File: config.mk
export PLATFORM = ihp-sg13g2
export DESIGN_NAME = mips_multicycle_ctrl
export DESIGN_NICKNAME = d
export VERILOG_FILES = /design/src/rtl/mips_multicycle_ctrl.sv
export SDC_FILE = /design/constraint.sdc
export NUM_CORES = 1
export LEC_CHECK = 0
export BUFFER_PORTS_ARGS = -buffer_cell sg13g2_buf_2
export CAP_MARGIN = 15
export CORE_MARGIN = 22
export CORE_UTILIZATION = 44
export CTS_CLUSTER_DIAMETER = 200
export DETAILED_ROUTE_END_ITERATION = 8
export PLACE_DENSITY = 0.71
export SLEW_MARGIN = 20
export SYNTH_ARGS = -nofsm -noshare
export SYNTH_HDL_FRONTEND = slang
export SYNTH_SLANG_ARGS = --single-unit
export TNS_END_PERCENT = 1
File: constraint.sdc
create_clock -name clk -period 1.5 [get_ports clk]
set_input_delay 0.225 -clock clk [delete_from_list [all_inputs] [get_ports clk]]
set_output_delay 0.225 -clock clk [all_outputs]
set_load 0.02 [all_outputs]
File: src/rtl/mips_multicycle_ctrl.sv
// Multicycle MIPS control sequencer: walks fetch/decode/execute/memory/writeback
// states from the latched IR, stalls on memory ready and counts retired instructions.
module mips_multicycle_ctrl #(
  parameter int unsigned CNT_W        = 32,
  parameter bit          ILLEGAL_HALT = 1'b1
) (
  input  logic             clk,
  input  logic             reset,
  input  logic [5:0]       op_in,
  input  logic [5:0]       func_in,
  input  logic             zero_in,
  input  logic             mem_ready_in,
  output logic             pcWrite_out,
  output logic [1:0]       pcSource_out,
  output logic             iorD_out,
  output logic             memRead_out,
  output logic             memWrite_out,
  output logic             irWrite_out,
  output logic             regDst_out,
  output logic             memToReg_out,
  output logic             regWrite_out,
  output logic             extCntrl_out,
  output logic             aluSrcA_out,
  output logic [1:0]       aluSrcB_out,
  output logic [3:0]       ALUCntrl_out,
  output logic             illegal_out,
  output logic [CNT_W-1:0] retired_out,
  output logic [3:0]       state_out
);

  typedef enum logic [3:0] {
    S_FETCH   = 4'd0,
    S_DECODE  = 4'd1,
    S_MEMADR  = 4'd2,
    S_MEMRD   = 4'd3,
    S_MEMWB   = 4'd4,
    S_MEMWR   = 4'd5,
    S_EXEC    = 4'd6,
    S_ALUWB   = 4'd7,
    S_BRANCH  = 4'd8,
    S_JUMP    = 4'd9,
    S_IMMEX   = 4'd10,
    S_IMMWB   = 4'd11,
    S_JR      = 4'd12,
    S_ILLEGAL = 4'd13,
    S_HALT    = 4'd14
  } state_e;

  localparam logic [3:0] ALU_AND = 4'b0000;
  localparam logic [3:0] ALU_OR  = 4'b0001;
  localparam logic [3:0] ALU_ADD = 4'b0010;
  localparam logic [3:0] ALU_SUB = 4'b0110;
  localparam logic [3:0] ALU_SLT = 4'b0111;

  state_e           state_q, state_d;
  logic [CNT_W-1:0] retired_q, retired_d;
  logic             retire;
  logic             r_legal;
  logic [3:0]       r_alu, i_alu;
  logic             i_ext;

  logic       pc_write, ir_write, mem_write, reg_write, illegal;
  logic       iord, mem_read, reg_dst, mem_to_reg, ext_cntrl, src_a;
  logic [1:0] pc_source, src_b;
  logic [3:0] alu_cntrl;

  always_comb begin
    r_legal = 1'b1;
    r_alu   = ALU_ADD;
    case (func_in)
      6'h20:   r_alu = ALU_ADD;
      6'h22:   r_alu = ALU_SUB;
      6'h24:   r_alu = ALU_AND;
      6'h25:   r_alu = ALU_OR;
      6'h2A:   r_alu = ALU_SLT;
      default: r_legal = 1'b0;
    endcase
    i_ext = 1'b1;
    i_alu = ALU_ADD;
    case (op_in)
      6'h0A:   i_alu = ALU_SLT;
      6'h0C:   begin i_alu = ALU_AND; i_ext = 1'b0; end
      6'h0D:   begin i_alu = ALU_OR;  i_ext = 1'b0; end
      default: i_alu = ALU_ADD;
    endcase
  end

  always_comb begin
    state_d = state_q;
    retire  = 1'b0;
    case (state_q)
      S_FETCH:  if (mem_ready_in) state_d = S_DECODE;
      S_DECODE: begin
        case (op_in)
          6'h00: begin
            if (func_in == 6'h08) state_d = S_JR;
            else if (r_legal)     state_d = S_EXEC;
            else                  state_d = S_ILLEGAL;
          end
          6'h23, 6'h2B:               state_d = S_MEMADR;
          6'h04, 6'h05:               state_d = S_BRANCH;
          6'h02:                      state_d = S_JUMP;
          6'h08, 6'h0A, 6'h0C, 6'h0D: state_d = S_IMMEX;
          default:                    state_d = S_ILLEGAL;
        endcase
      end
      S_MEMADR: state_d = (op_in == 6'h23) ? S_MEMRD : S_MEMWR;
      S_MEMRD:  if (mem_ready_in) state_d = S_MEMWB;
      S_MEMWR:  if (mem_ready_in) begin state_d = S_FETCH; retire = 1'b1; end
      S_EXEC:   state_d = S_ALUWB;
      S_IMMEX:  state_d = S_IMMWB;
      S_MEMWB, S_ALUWB, S_IMMWB, S_BRANCH, S_JUMP, S_JR: begin
        state_d = S_FETCH;
        retire  = 1'b1;
      end
      S_ILLEGAL: state_d = ILLEGAL_HALT ? S_HALT : S_FETCH;
      S_HALT:    state_d = S_HALT;
      default:   state_d = S_FETCH;
    endcase
    retired_d = retired_q + CNT_W'(retire);
  end

  always_ff @(posedge clk) begin
    if (reset) begin
      state_q   <= S_FETCH;
      retired_q <= '0;
    end else begin
      state_q   <= state_d;
      retired_q <= retired_d;
    end
  end

  always_comb begin
    pc_write   = 1'b0;
    pc_source  = 2'b00;
    iord       = 1'b0;
    mem_read   = 1'b0;
    mem_write  = 1'b0;
    ir_write   = 1'b0;
    reg_dst    = 1'b0;
    mem_to_reg = 1'b0;
    reg_write  = 1'b0;
    ext_cntrl  = 1'b1;
    src_a      = 1'b0;
    src_b      = 2'b00;
    alu_cntrl  = ALU_AND;
    illegal    = 1'b0;
    case (state_q)
      S_FETCH: begin
        mem_read  = 1'b1;
        src_b     = 2'b01;
        alu_cntrl = ALU_ADD;
        ir_write  = mem_ready_in;
        pc_write  = mem_ready_in;
      end
      S_DECODE: begin src_b = 2'b11; alu_cntrl = ALU_ADD; end
      S_MEMADR: begin src_a = 1'b1; src_b = 2'b10; alu_cntrl = ALU_ADD; end
      S_MEMRD:  begin iord = 1'b1; mem_read = 1'b1; end
      S_MEMWB:  begin mem_to_reg = 1'b1; reg_write = 1'b1; end
      S_MEMWR:  begin iord = 1'b1; mem_write = 1'b1; end
      S_EXEC:   begin src_a = 1'b1; alu_cntrl = r_alu; end
      S_ALUWB:  begin reg_dst = 1'b1; reg_write = 1'b1; end
      S_BRANCH: begin
        src_a     = 1'b1;
        alu_cntrl = ALU_SUB;
        pc_source = 2'b01;
        pc_write  = ((op_in == 6'h04) && zero_in) || ((op_in == 6'h05) && !zero_in);
      end
      S_JUMP:   begin pc_source = 2'b10; pc_write = 1'b1; end
      S_JR:     begin pc_source = 2'b11; pc_write = 1'b1; end
      S_IMMEX:  begin src_a = 1'b1; src_b = 2'b10; alu_cntrl = i_alu; ext_cntrl = i_ext; end
      S_IMMWB:  begin reg_write = 1'b1; alu_cntrl = i_alu; ext_cntrl = i_ext; end
      S_ILLEGAL: illegal = 1'b1;
      default: ;
    endcase
  end

  // Architectural-state enables are suppressed for the whole reset cycle,
  // even though the decoded state may still be mid-instruction.
  assign pcWrite_out  = pc_write  & ~reset;
  assign irWrite_out  = ir_write  & ~reset;
  assign memWrite_out = mem_write & ~reset;
  assign regWrite_out = reg_write & ~reset;
  assign illegal_out  = illegal   & ~reset;

  assign pcSource_out  = pc_source;
  assign iorD_out      = iord;
  assign memRead_out   = mem_read;
  assign regDst_out    = reg_dst;
  assign memToReg_out  = mem_to_reg;
  assign extCntrl_out  = ext_cntrl;
  assign aluSrcA_out   = src_a;
  assign aluSrcB_out   = src_b;
  assign ALUCntrl_out  = alu_cntrl;
  assign retired_out   = retired_q;
  assign state_out     = state_q;

endmodule
==> results of run 1 <==
flip-flops by register name (all words and copies together) (netlist names):
name,flops
state_out,4
retired_out,32
final cells by class:
type                       count  share of cell area, %
tie                           37                   4.51
multi-input combinational    268                   45.5
timing repair buffer         113                   16.6
clock inverter                 4                  0.366
clock buffer                   9                   2.20
sequential                    36                   29.7
inverter                      13                   1.19
worst min-delay path, delay by kind of cell:
family / cells / cell delay, ns
buffers and inverters: 1 / 0.08
AOI/OAI and AO/OA: 2 / 0.19
cell families after synthesis:
kind of cell	Yosys count	synth area share [%]
and+or+nand+nor	187	37.2
AOI/OAI and AO/OA	53	10.8
DFF	36	37.4
buffers and inverters	32	5.03
xor gates and xnor gates	18	5.53
muxes	10	3.84
other	2	0.307
metrics by stage:
stage	setup slack [ns]	TNS [ns]
final	0.0683	0
after CTS	0.00217	0
after global routing	-0.0407	-0.0716
after detailed placement	0.0849	0
after global placement	0.102	0
after floorplan	0.0174	0
synthesized netlist by cell type, drive strengths merged:
cell	count	area, um^2
nor2	50	363
dfrbpq	36	1760
o21ai	23	209
a21oi	21	191
nor4	21	272
buf	19	167
nor2b	19	172
nand2	18	131
nand3	15	136
nand4	14	152
inv	13	70.8
nor3	11	99.8
mux2	10	181
xnor2	10	145
nand2b	9	87.1
and2	8	72.6
xor2	8	116
or2	6	54.4
or3	6	76.2
a22oi	5	54.2
or4	4	58.1
nand3b	3	38.1
a21o	2	25.4
a221oi	2	29.0
and4	2	29.0
and3	1	12.7
tiehi	1	7.26
tielo	1	7.26
repair_timing:
action / in CTS / in global routing
endpoints found under the setup margin: 7 / 9
gates resized for setup: 7 / 7
hold buffers: 0 / 0
endpoints found under the hold margin: 0 / 0
pin swaps: 0 / 3
worst paths after layout:
kind                               from                         end  slack, ns  cells after the start
max reg2reg   retired_out[6]$_SDFF_PP0_  retired_out[29]$_SDFF_PP0_       0.09                      6
min                            op_in[1]   state_out[2]$_SDFFE_PP0P_       0.31                      3
min reg2reg  retired_out[10]$_SDFF_PP0_  retired_out[11]$_SDFF_PP0_       0.35                      2
max           state_out[2]$_SDFFE_PP0P_             ALUCntrl_out[2]       0.07                      7
per-layer routing:
| layer | GRT usage [%] | part of all wire (%) |
|---|---|---|
| Metal3 | 10.1 | 42 |
| Metal5 | 0 | 0 |
| Metal2 | 17.8 | 56 |
| Metal4 | 0 | 1.7 |
power breakdown:
| part | internal, mW | switching, mW | total, mW |
|---|---|---|---|
| Sequential | 1.37 | 0.0451 | 1.42 |
| Clock | 0.227 | 0.218 | 0.446 |
| Combinational | 0.442 | 0.677 | 1.12 |
==> impl_metrics.py, run 1 <==
metrics = {
    "outcome": {
        "status": "complete, no violations",
    },
    "synthesis": {
        "netlist_area_um2": 4720,
        "syn_inst": 338,
        "seq_area_frac_synth_pct": 37.4,
        "synth_warnings": 1,
        "synth_seq_cells": 36,
        "synth_cell_type_count": 33,
        "avgSynthCellArea_um2": 14.0,
    },
    "clock_network": {
        "clk_latency_ns": 0.22,
        "cts.clk_slew.worst_paths_ns": 0.04,
        "htreeDepth": 3,
        "cts.sinks": 36,
        "cts_buffer_depth": 2,
        "cts_root_buf": "buf_4",
        "post-cts-setup-buffer-count": 0,
        "tritoncts": "built",
        "cts_buffers": 9,
    },
    "power": {
        "power_density_nw_per_um2": 501,
        "ir_drop_v": 0.00480,
        "p_total_mw": 2.98,
        "leakagePower_nw": 308,
    },
    "finish": {
        "multi_input_area_um2": 2710,
        "n_fill_cell": 620,
        "final_core_util_pct": 56.5,
        "num_antenna_cells": 0,
        "area_delta_synth_final_pct": 26.1,
        "mostFrequentLayoutCells": "buf_2 (75), nor2_1 (49), tiehi (36)",
        "drive_gt1_share_pct": 19.8,
        "instances_no_fill": 480,
        "final_common_cell": "buf_2",
        "regArea_um2": 1770,
        "nNetsFinal": 494,
        "design_area_um2": 5950,
    },
    "timing": {
        "fmax_ghz": 0.698,
        "tightestPinTransition_ns": 0.297,
        "rsz0062_at_grt": "true",
        "fin_crit_sh_pct": 95.4,
        "drv_fanout": 0,
        "hold_slack_ns": 0.309,
        "slew_violations": 0,
        "slew_headroom_pct": 88.2,
        "setup_viol_count_final": 0,
        "min_period_ns": 1.43,
        "finalClockSkew_ns": 0.00519,
        "final_hold_viol_count": 0,
    },
    "route": {
        "via_count": 2710,
        "wl_metal4_um": 176,
        "wl_per_cell_um": 21.7,
        "metal3_length_um": 4380,
        "drc": 0,
        "drt-metal2-wl_um": 5850,
        "ant_nets": 0,
        "wirelength_um": 10400,
        "drt_iter0_drc": 162,
        "avgViaCountPerCell": 5.65,
        "drtPass1Iterations": 4,
    },
    "critical_path": {
        "critical_path.slowest_cell": "dfrbpq_1",
        "crit_chain": "buf_4, buf_2, nor2b_1, and2_1, a21oi_1, o21ai_1, buf_2",
        "critPathMaxFanout": 8,
        "path_common_cell": "buf_2",
        "critPathBufInv": 3,
        "cp_top_family": "buffers and inverters",
        "worstPathRequired_ns": 1.27,
        "startpoint_type": "flop",
        "crit_path_end_kind": "primary output",
        "cp.arrival_ns": 1.21,
        "path_class": "reg2out",
        "max_stage_delay_ns": 0.20,
    },
    "floorplanning": {
        "taps": 0,
        "core-area_um2": 10500,
        "std_cell_rows": 27,
        "dieArea_um2": 21800,
        "initial_core_util_pct": 44.8,
        "io_pins": 71,
        "die_h_um": 148,
        "die_width_um": 148,
    },
    "placement": {
        "gp_congestion": 0.516,
        "dp.cells": 467,
        "dp_hpwl_um": 8630,
        "io_buffer_count": 69,
        "placed_area_um2": 5760,
    },
    "grt": {
        "grt_pass1_wl_um": 17000,
        "grt_max_degree": 9,
        "globalRouteOverflowTotal": 0,
        "antenna_found_initial": 0,
        "grt_pass1_vias": 2778,
        "grt_usage_pct": 6.72,
    },
    "job": {
        "maxCapViolCount": 0,
    },
    "hold_path": {
        "min_path_type": "in2reg",
    },
}
Power figures use the tool's default switching activity.
==> inputs of run 2 (changes only) <==
--- a/config.mk
+++ b/config.mk
@@ -5,13 +5,13 @@
 export SDC_FILE = /design/constraint.sdc
 export NUM_CORES = 1
 export LEC_CHECK = 0
-export BUFFER_PORTS_ARGS = -buffer_cell sg13g2_buf_2
 export CAP_MARGIN = 15
 export CORE_MARGIN = 22
 export CORE_UTILIZATION = 44
 export CTS_CLUSTER_DIAMETER = 200
 export DETAILED_ROUTE_END_ITERATION = 8
-export PLACE_DENSITY = 0.71
+export DONT_BUFFER_PORTS = 1
+export PLACE_DENSITY = 0.63
 export SLEW_MARGIN = 20
 export SYNTH_ARGS = -nofsm -noshare
 export SYNTH_HDL_FRONTEND = slang
==> run 2 against run 1 <==
Compared with the run above:
- clock power grew 2%
- total power decreased by 1.8%
- via count fell by 3.1%
- flip-flop and latch count unchanged
- critical path type is now reg2reg
==> impl_metrics.py, run 2 (same netlist as run 1, synthesis figures left out) <==
metrics = {
    "clock_network": {
        "cts_hold_buf": 0,
        "cts_root_buf": "buf_4",
        "cts_buffers": 9,
        "cts.sinks": 36,
        "cts.clk_slew.worst_paths_ns": 0.04,
        "tritoncts": "built",
        "clk_latency_ns": 0.23,
        "cts_buffer_depth": 2,
        "htreeDepth": 3,
    },
    "job": {
        "maxCapViolCount": 0,
    },
    "grt": {
        "grt_pass1_vias": 2654,
        "grt-busiest-layer": "Metal2",
        "grt_pass1_wl_um": 16400,
        "grt_max_degree": 53,
        "grt_usage_pct": 6.76,
        "grt_use_metal3_pct": 10.6,
        "grtUsagemetal2_pct": 17.0,
        "globalRouteOverflowTotal": 0,
        "grt_use_metal4_pct": 0.235,
        "antenna_found_initial": 0,
    },
    "placement": {
        "placed_area_um2": 5310,
        "place_ws_ns": 0.0724,
        "io_buffer_count": 0,
        "gp_congestion": 0.531,
        "dp_hpwl_um": 8520,
    },
    "critical_path": {
        "startpoint": "retired_out[6]$_SDFF_PP0_",
        "r2r-start": "retired_out[6]$_SDFF_PP0_",
        "path_class": "reg2reg",
        "startpoint_type": "flop",
        "worstPathRequired_ns": 1.61,
        "cp.arrival_ns": 1.56,
        "crit_path_end_kind": "flop",
        "critPathMaxFanout": 8,
        "rrSetupSlack_ns": 0.05,
    },
    "floorplanning": {
        "dieArea_um2": 21800,
        "core-area_um2": 10500,
        "taps": 0,
        "io_pins": 71,
        "die_width_um": 148,
        "die_h_um": 148,
        "std_cell_rows": 27,
        "initial_core_util_pct": 44.8,
    },
    "power": {
        "ir_drop_v": 0.00820,
        "power_density_nw_per_um2": 528,
        "leakagePower_nw": 324,
    },
    "route": {
        "drtPass1Iterations": 4,
        "wl_per_cell_um": 24.7,
        "wirelength_um": 10800,
        "avgViaCountPerCell": 6.03,
        "via_count": 2627,
        "ant_nets": 0,
        "drt_iter0_drc": 181,
        "drc": 0,
    },
    "timing": {
        "drv_fanout": 0,
        "slew_violations": 0,
        "rsz0062_at_grt": "true",
        "tightestPinTransition_ns": 0.355,
        "setup_viol_count_final": 0,
        "worst_slack_ns": 0.0518,
        "final_hold_viol_count": 0,
        "slew_headroom_pct": 85.8,
        "finalClockSkew_ns": 0.00333,
        "fin_crit_sh_pct": 96.5,
        "fmax_ghz": 0.690,
        "min_period_ns": 1.45,
    },
    "outcome": {
        "status": "complete, no violations",
    },
    "finish": {
        "largest_register_ff_count": 32,
        "final_common_cell": "buf_1",
        "design_area_um2": 5550,
        "num_antenna_cells": 0,
        "nNetsFinal": 450,
        "drive_gt1_share_pct": 8.26,
        "area_delta_synth_final_pct": 17.5,
        "mostFrequentLayoutCells": "buf_1 (54), nor2_1 (48), tiehi (36)",
    },
    "hold_path": {
        "min_path_type": "in2reg",
        "hold_start": "reset",
    },
}
[run 2: changes by cell type in the layout (fill, tap and decap cells not counted), sizes merged]
cell,before,now
buf,122,78
[run 2: cell type report]
cell class | count | area, um^2
timing repair buffer | 69 | 559
sequential | 36 | 1770
fill | 647 | 4990
multi-input combinational | 268 | 2730
clock inverter | 4 | 21.8
inverter | 13 | 70.8
tie | 37 | 269
clock buffer | 9 | 131
[run 2: worst paths after layout]
path	end	cells after the start
max	retired_out[29]$_SDFF_PP0_	6
min	retired_out[28]$_SDFF_PP0_	1
max reg2reg	retired_out[29]$_SDFF_PP0_	6
min reg2reg	retired_out[20]$_SDFF_PP0_	2
[run 2: routing by layer]
| metal | routed length [um] | up-vias |
|---|---|---|
| Metal4 | 296 | 3 |
| Metal3 | 4860 | 55 |
| Metal2 | 5610 | 1197 |
| Metal5 | 22 | - |
| Metal1 | - | 1372 |
[run 2: what timing repair did]
action | in CTS | in global routing
pin swaps | 0 | 3
setup buffers | 0 | 2
gates resized for setup | 5 | 14
endpoints found under the setup margin | 6 | 12
[run 2: where the power goes]
part           switching, mW  internal (mW)
sequential            0.0514           1.38
clock                  0.225          0.228
combinational          0.662          0.386
[run 2: critical path, cell delays in order (launching register included)]
cell      delay, ns
dfrbpq_1       0.18
nand4_1        0.22
or2_1          0.17
or4_1          0.28
buf_2          0.16
nor4_2         0.14
mux2_1         0.19
[run 2: metrics by stage]
step           hold slack, ns  total power, mW  utilization [%]  std cells  setup TNS (ns)
2_1_floorplan           0.361             2.12                -        373               0
3_3_place_gp            0.328             2.40             50.4        421               0
3_5_place_dp            0.329             2.40             50.4        421               0
4_1_cts                0.0822             2.87             51.9        434               0
5_1_grt                0.0806             3.07             52.7        436         -0.0466
6_report               0.0610             2.93             52.7        436               0
==> inputs of run 3 (changes only) <==
--- a/config.mk
+++ b/config.mk
@@ -5,13 +5,14 @@
 export SDC_FILE = /design/constraint.sdc
 export NUM_CORES = 1
 export LEC_CHECK = 0
+export ABC_AREA = 1
 export CAP_MARGIN = 15
 export CORE_MARGIN = 22
-export CORE_UTILIZATION = 44
+export CORE_UTILIZATION = 55
 export CTS_CLUSTER_DIAMETER = 200
 export DETAILED_ROUTE_END_ITERATION = 8
 export DONT_BUFFER_PORTS = 1
-export PLACE_DENSITY = 0.63
+export PLACE_DENSITY = 0.77
 export SLEW_MARGIN = 20
 export SYNTH_ARGS = -nofsm -noshare
 export SYNTH_HDL_FRONTEND = slang
==> run 3 against run 2 <==
Compared with the run above:
- sequential power about the same
- synthesized area decreased by 16%
- maximum frequency decreased by 15%
- the flow now finishes with violations (setup timing)
- sequential share of layout area increased by 3.9 points
- utilization increased by 18 points
- synthesized cell count decreased by 9.5%
- final cell count decreased by 3.9%
- first-iteration DRC count decreased by 67%
- non-clock buffer count decreased by 1
- critical path type unchanged
- clock power increased by 6.0%
- highest routed layer is now Metal4
- hold slack got worse by 0.0056 ns
==> impl_metrics.py, run 3 <==
metrics = {
    "hold_path": {
        "min_path_type": "in2reg",
    },
    "critical_path": {
        "rrSetupSlack_ns": -0.21,
        "worstPathRequired_ns": 1.61,
        "critPathMaxFanout": 7,
        "cp.arrival_ns": 1.81,
        "critPathBufInv": 2,
        "crit_path_end_kind": "flop",
        "startpoint_type": "flop",
        "cp_top_family": "simple AND/OR/NAND/NOR gates",
        "crit_chain": "inv_4, nand2_2, nor2_2, nor2_2, nand2_2, nor2_2, nor3_2, nand4_1, nor3_2, nand4_1, buf_1, nor3_2, nand3_1, nor2b_1, nor2_1",
        "critical_path.slowest_cell": "dfrbpq_2",
        "path_class": "reg2reg",
        "max_stage_delay_ns": 0.23,
    },
    "synthesis": {
        "seq_area_frac_synth_pct": 44.5,
        "ys.flop_type": "dfrbpq_1",
        "avgSynthCellArea_um2": 12.9,
        "netlist_area_um2": 3960,
        "yosys-top-cells-count": "nor2_1 (65), inv_1 (47), nand2_1 (37), nor3_1 (37), dfrbpq_1 (36)",
        "synth_area_leader_cell": "dfrbpq_1",
        "synth_area_leaders": "dfrbpq_1 (45%), nor2_1 (12%), nor3_1 (8.5%), nand2_1 (6.8%), inv_1 (6.5%)",
        "synth_cell_type_count": 27,
        "synth_warnings": 1,
        "syn_inst": 306,
        "synth_top_area_share_pct": 44.5,
        "synth_seq_cells": 36,
        "yosysMostFrequentCell": "nor2_1",
    },
    "route": {
        "drt_iter0_drc": 60,
        "via_count": 2199,
        "metal3_length_um": 3720,
        "avgViaCountPerCell": 5.25,
        "drt-metal2-wl_um": 4900,
        "wl_per_cell_um": 20.9,
        "drtPass1Iterations": 4,
        "wirelength_um": 8750,
        "ant_nets": 0,
        "drc": 0,
        "wl_metal4_um": 128,
        "highest_layer": "Metal4",
    },
    "placement": {
        "dp_hpwl_um": 7000,
        "gp_congestion": 0.504,
        "place_ws_ns": -0.263,
        "io_buffer_count": 0,
        "dp.cells": 397,
        "placed_area_um2": 4640,
    },
    "floorplanning": {
        "std_cell_rows": 22,
        "initial_core_util_pct": 56.4,
        "die_h_um": 129,
        "taps": 0,
        "io_pins": 71,
        "die_width_um": 129,
        "core-area_um2": 7030,
        "dieArea_um2": 16600,
    },
    "job": {
        "maxCapViolCount": 0,
    },
    "timing": {
        "slew_headroom_pct": 86.6,
        "tightestPinTransition_ns": 0.335,
        "drv_fanout": 0,
        "fmax_ghz": 0.586,
        "rsz0062_at_grt": "true",
        "fin_crit_sh_pct": 114,
        "worst_slack_ns": -0.205,
        "final_hold_viol_count": 0,
        "setup_viol_count_final": 16,
        "slew_violations": 0,
        "min_period_ns": 1.71,
        "finalClockSkew_ns": 0.00419,
    },
    "power": {
        "cellInternalPower_mw": 1.86,
        "p_sw_share_pct": 28.6,
        "leakagePower_nw": 147,
        "p_switching_uw": 744,
        "power_density_nw_per_um2": 526,
        "seqPwrFrac_pct": 54.4,
        "pwr-share-comb_pct": 27.1,
        "clkPwrFrac_pct": 18.5,
        "ir_drop_v": 0.00374,
        "p_total_mw": 2.60,
    },
    "grt": {
        "globalRouteOverflowTotal": 0,
        "grt_pass1_vias": 2188,
        "grt_pass1_wl_um": 13300,
        "grt_usage_pct": 7.45,
        "antenna_found_initial": 0,
        "grt_max_degree": 35,
    },
    "finish": {
        "largest_register_ff_count": 32,
        "mostFrequentLayoutCells": "buf_1 (70), nor2_1 (56), inv_1 (47)",
        "instances_no_fill": 419,
        "design_area_um2": 4940,
        "final_common_cell": "buf_1",
        "num_antenna_cells": 0,
        "drive_gt1_share_pct": 11.7,
        "nNetsFinal": 430,
        "area_delta_synth_final_pct": 24.7,
        "final_core_util_pct": 70.3,
    },
    "outcome": {
        "status": "finished with violations",
        "violations": "setup timing",
    },
    "clock_network": {
        "tritoncts": "built",
        "cts_buffer_depth": 2,
        "htreeDepth": 3,
        "cts_buffers": 9,
        "cts.clk_slew.worst_paths_ns": 0.04,
        "cts_root_buf": "buf_4",
        "cts_hold_buf": 0,
        "cts.sinks": 36,
        "clk_latency_ns": 0.23,
    },
}
## run 3: changes by cell type after synthesis, moves of 10 or more
cell	before	now
inv_1	13	47
nor3_1	11	37
nand2_1	18	37
nor2_1	50	65
nor4_1	17	2
a21oi_1	21	7
o21ai_1	23	9
mux2_1	10	0
nor2b_1	19	9
xnor2_1	10	0
## run 3: cells by family (layout without fill, tap and decap cells)
| family | after synthesis | after routing | synth area share, % |
|---|---|---|---|
| AO/OA/AOI/OAI | 25 | 25 | 6.73 |
| flip-flops | 36 | 36 | 44.5 |
| AND/OR/NAND/NOR | 187 | 187 | 39.5 |
| buffers and inverters | 55 | 133 | 8.52 |
| other | 2 | 37 | 0.366 |
| XOR/XNOR | 1 | 1 | 0.366 |
## run 3: metal layers
| layer | vias up | GRT usage (%) |
|---|---|---|
| Metal1 | 1210 | - |
| Metal2 | 956 | 19.5 |
| Metal3 | 33 | 11.3 |
| Metal4 | 0 | 0 |
| Metal5 | - | 0 |
## run 3: power by group through the flow
| stage | Clock (mW) | Sequential, mW | Combinational [mW] |
|---|---|---|---|
| after global routing | 0.534 | 1.42 | 0.786 |
| final | 0.480 | 1.42 | 0.704 |
| after detailed placement | 0 | 1.43 | 0.661 |
| after CTS | 0.491 | 1.41 | 0.689 |
| after floorplan | 0 | 1.46 | 0.442 |
| after global placement | 0 | 1.43 | 0.658 |
## run 3: repair_timing
action                                 in CTS  in global routing
setup endpoints to repair                  23                 32
gates resized for setup                    12                 12
endpoints found under the hold margin       0                  0
pin swaps                                  10                  3
setup buffers                               6                  0
## run 3: final cells by class
type                            count  area, um^2
Clock buffer                       12         152
Clock inverter                      4        21.8
Fill cell                         358        2080
Inverter                           49         288
Multi-Input combinational cell    213        1940
Sequential cell                    36        1770
Tie cell                           37         269
Timing Repair Buffer               68         495
## run 3: stage by stage
stage               hold WS (ns)  setup TNS [ns]
floorplan                  0.341           -2.84
global placement           0.303           -1.45
detailed placement         0.302           -3.27
CTS                       0.0578           -2.28
global route              0.0465           -6.03
finish                    0.0554           -2.05
## run 3: final timing paths
kind,depth (start not counted),startpoint,end
worst min register to register,2,retired_out[29]$_SDFF_PP0_,retired_out[29]$_SDFF_PP0_
worst min-delay path,1,reset,retired_out[27]$_SDFF_PP0_
worst max-delay path,15,state_out[1]$_SDFFE_PP0P_,retired_out[30]$_SDFF_PP0_
worst max register to register,15,state_out[1]$_SDFFE_PP0P_,retired_out[30]$_SDFF_PP0_
## run 3: worst reg2reg max path, stage delays in order, from the launching register on
cell and delay [ns]:
dfrbpq_2 0.23, inv_4 0.04, nand2_2 0.07, nor2_2 0.10, nor2_2 0.05, nand2_2 0.04, nor2_2 0.04, nor3_2 0.08
nand4_1 0.17, nor3_2 0.12, nand4_1 0.13, buf_1 0.11, nor3_2 0.15, nand3_1 0.13, nor2b_1 0.10, nor2_1 0.05
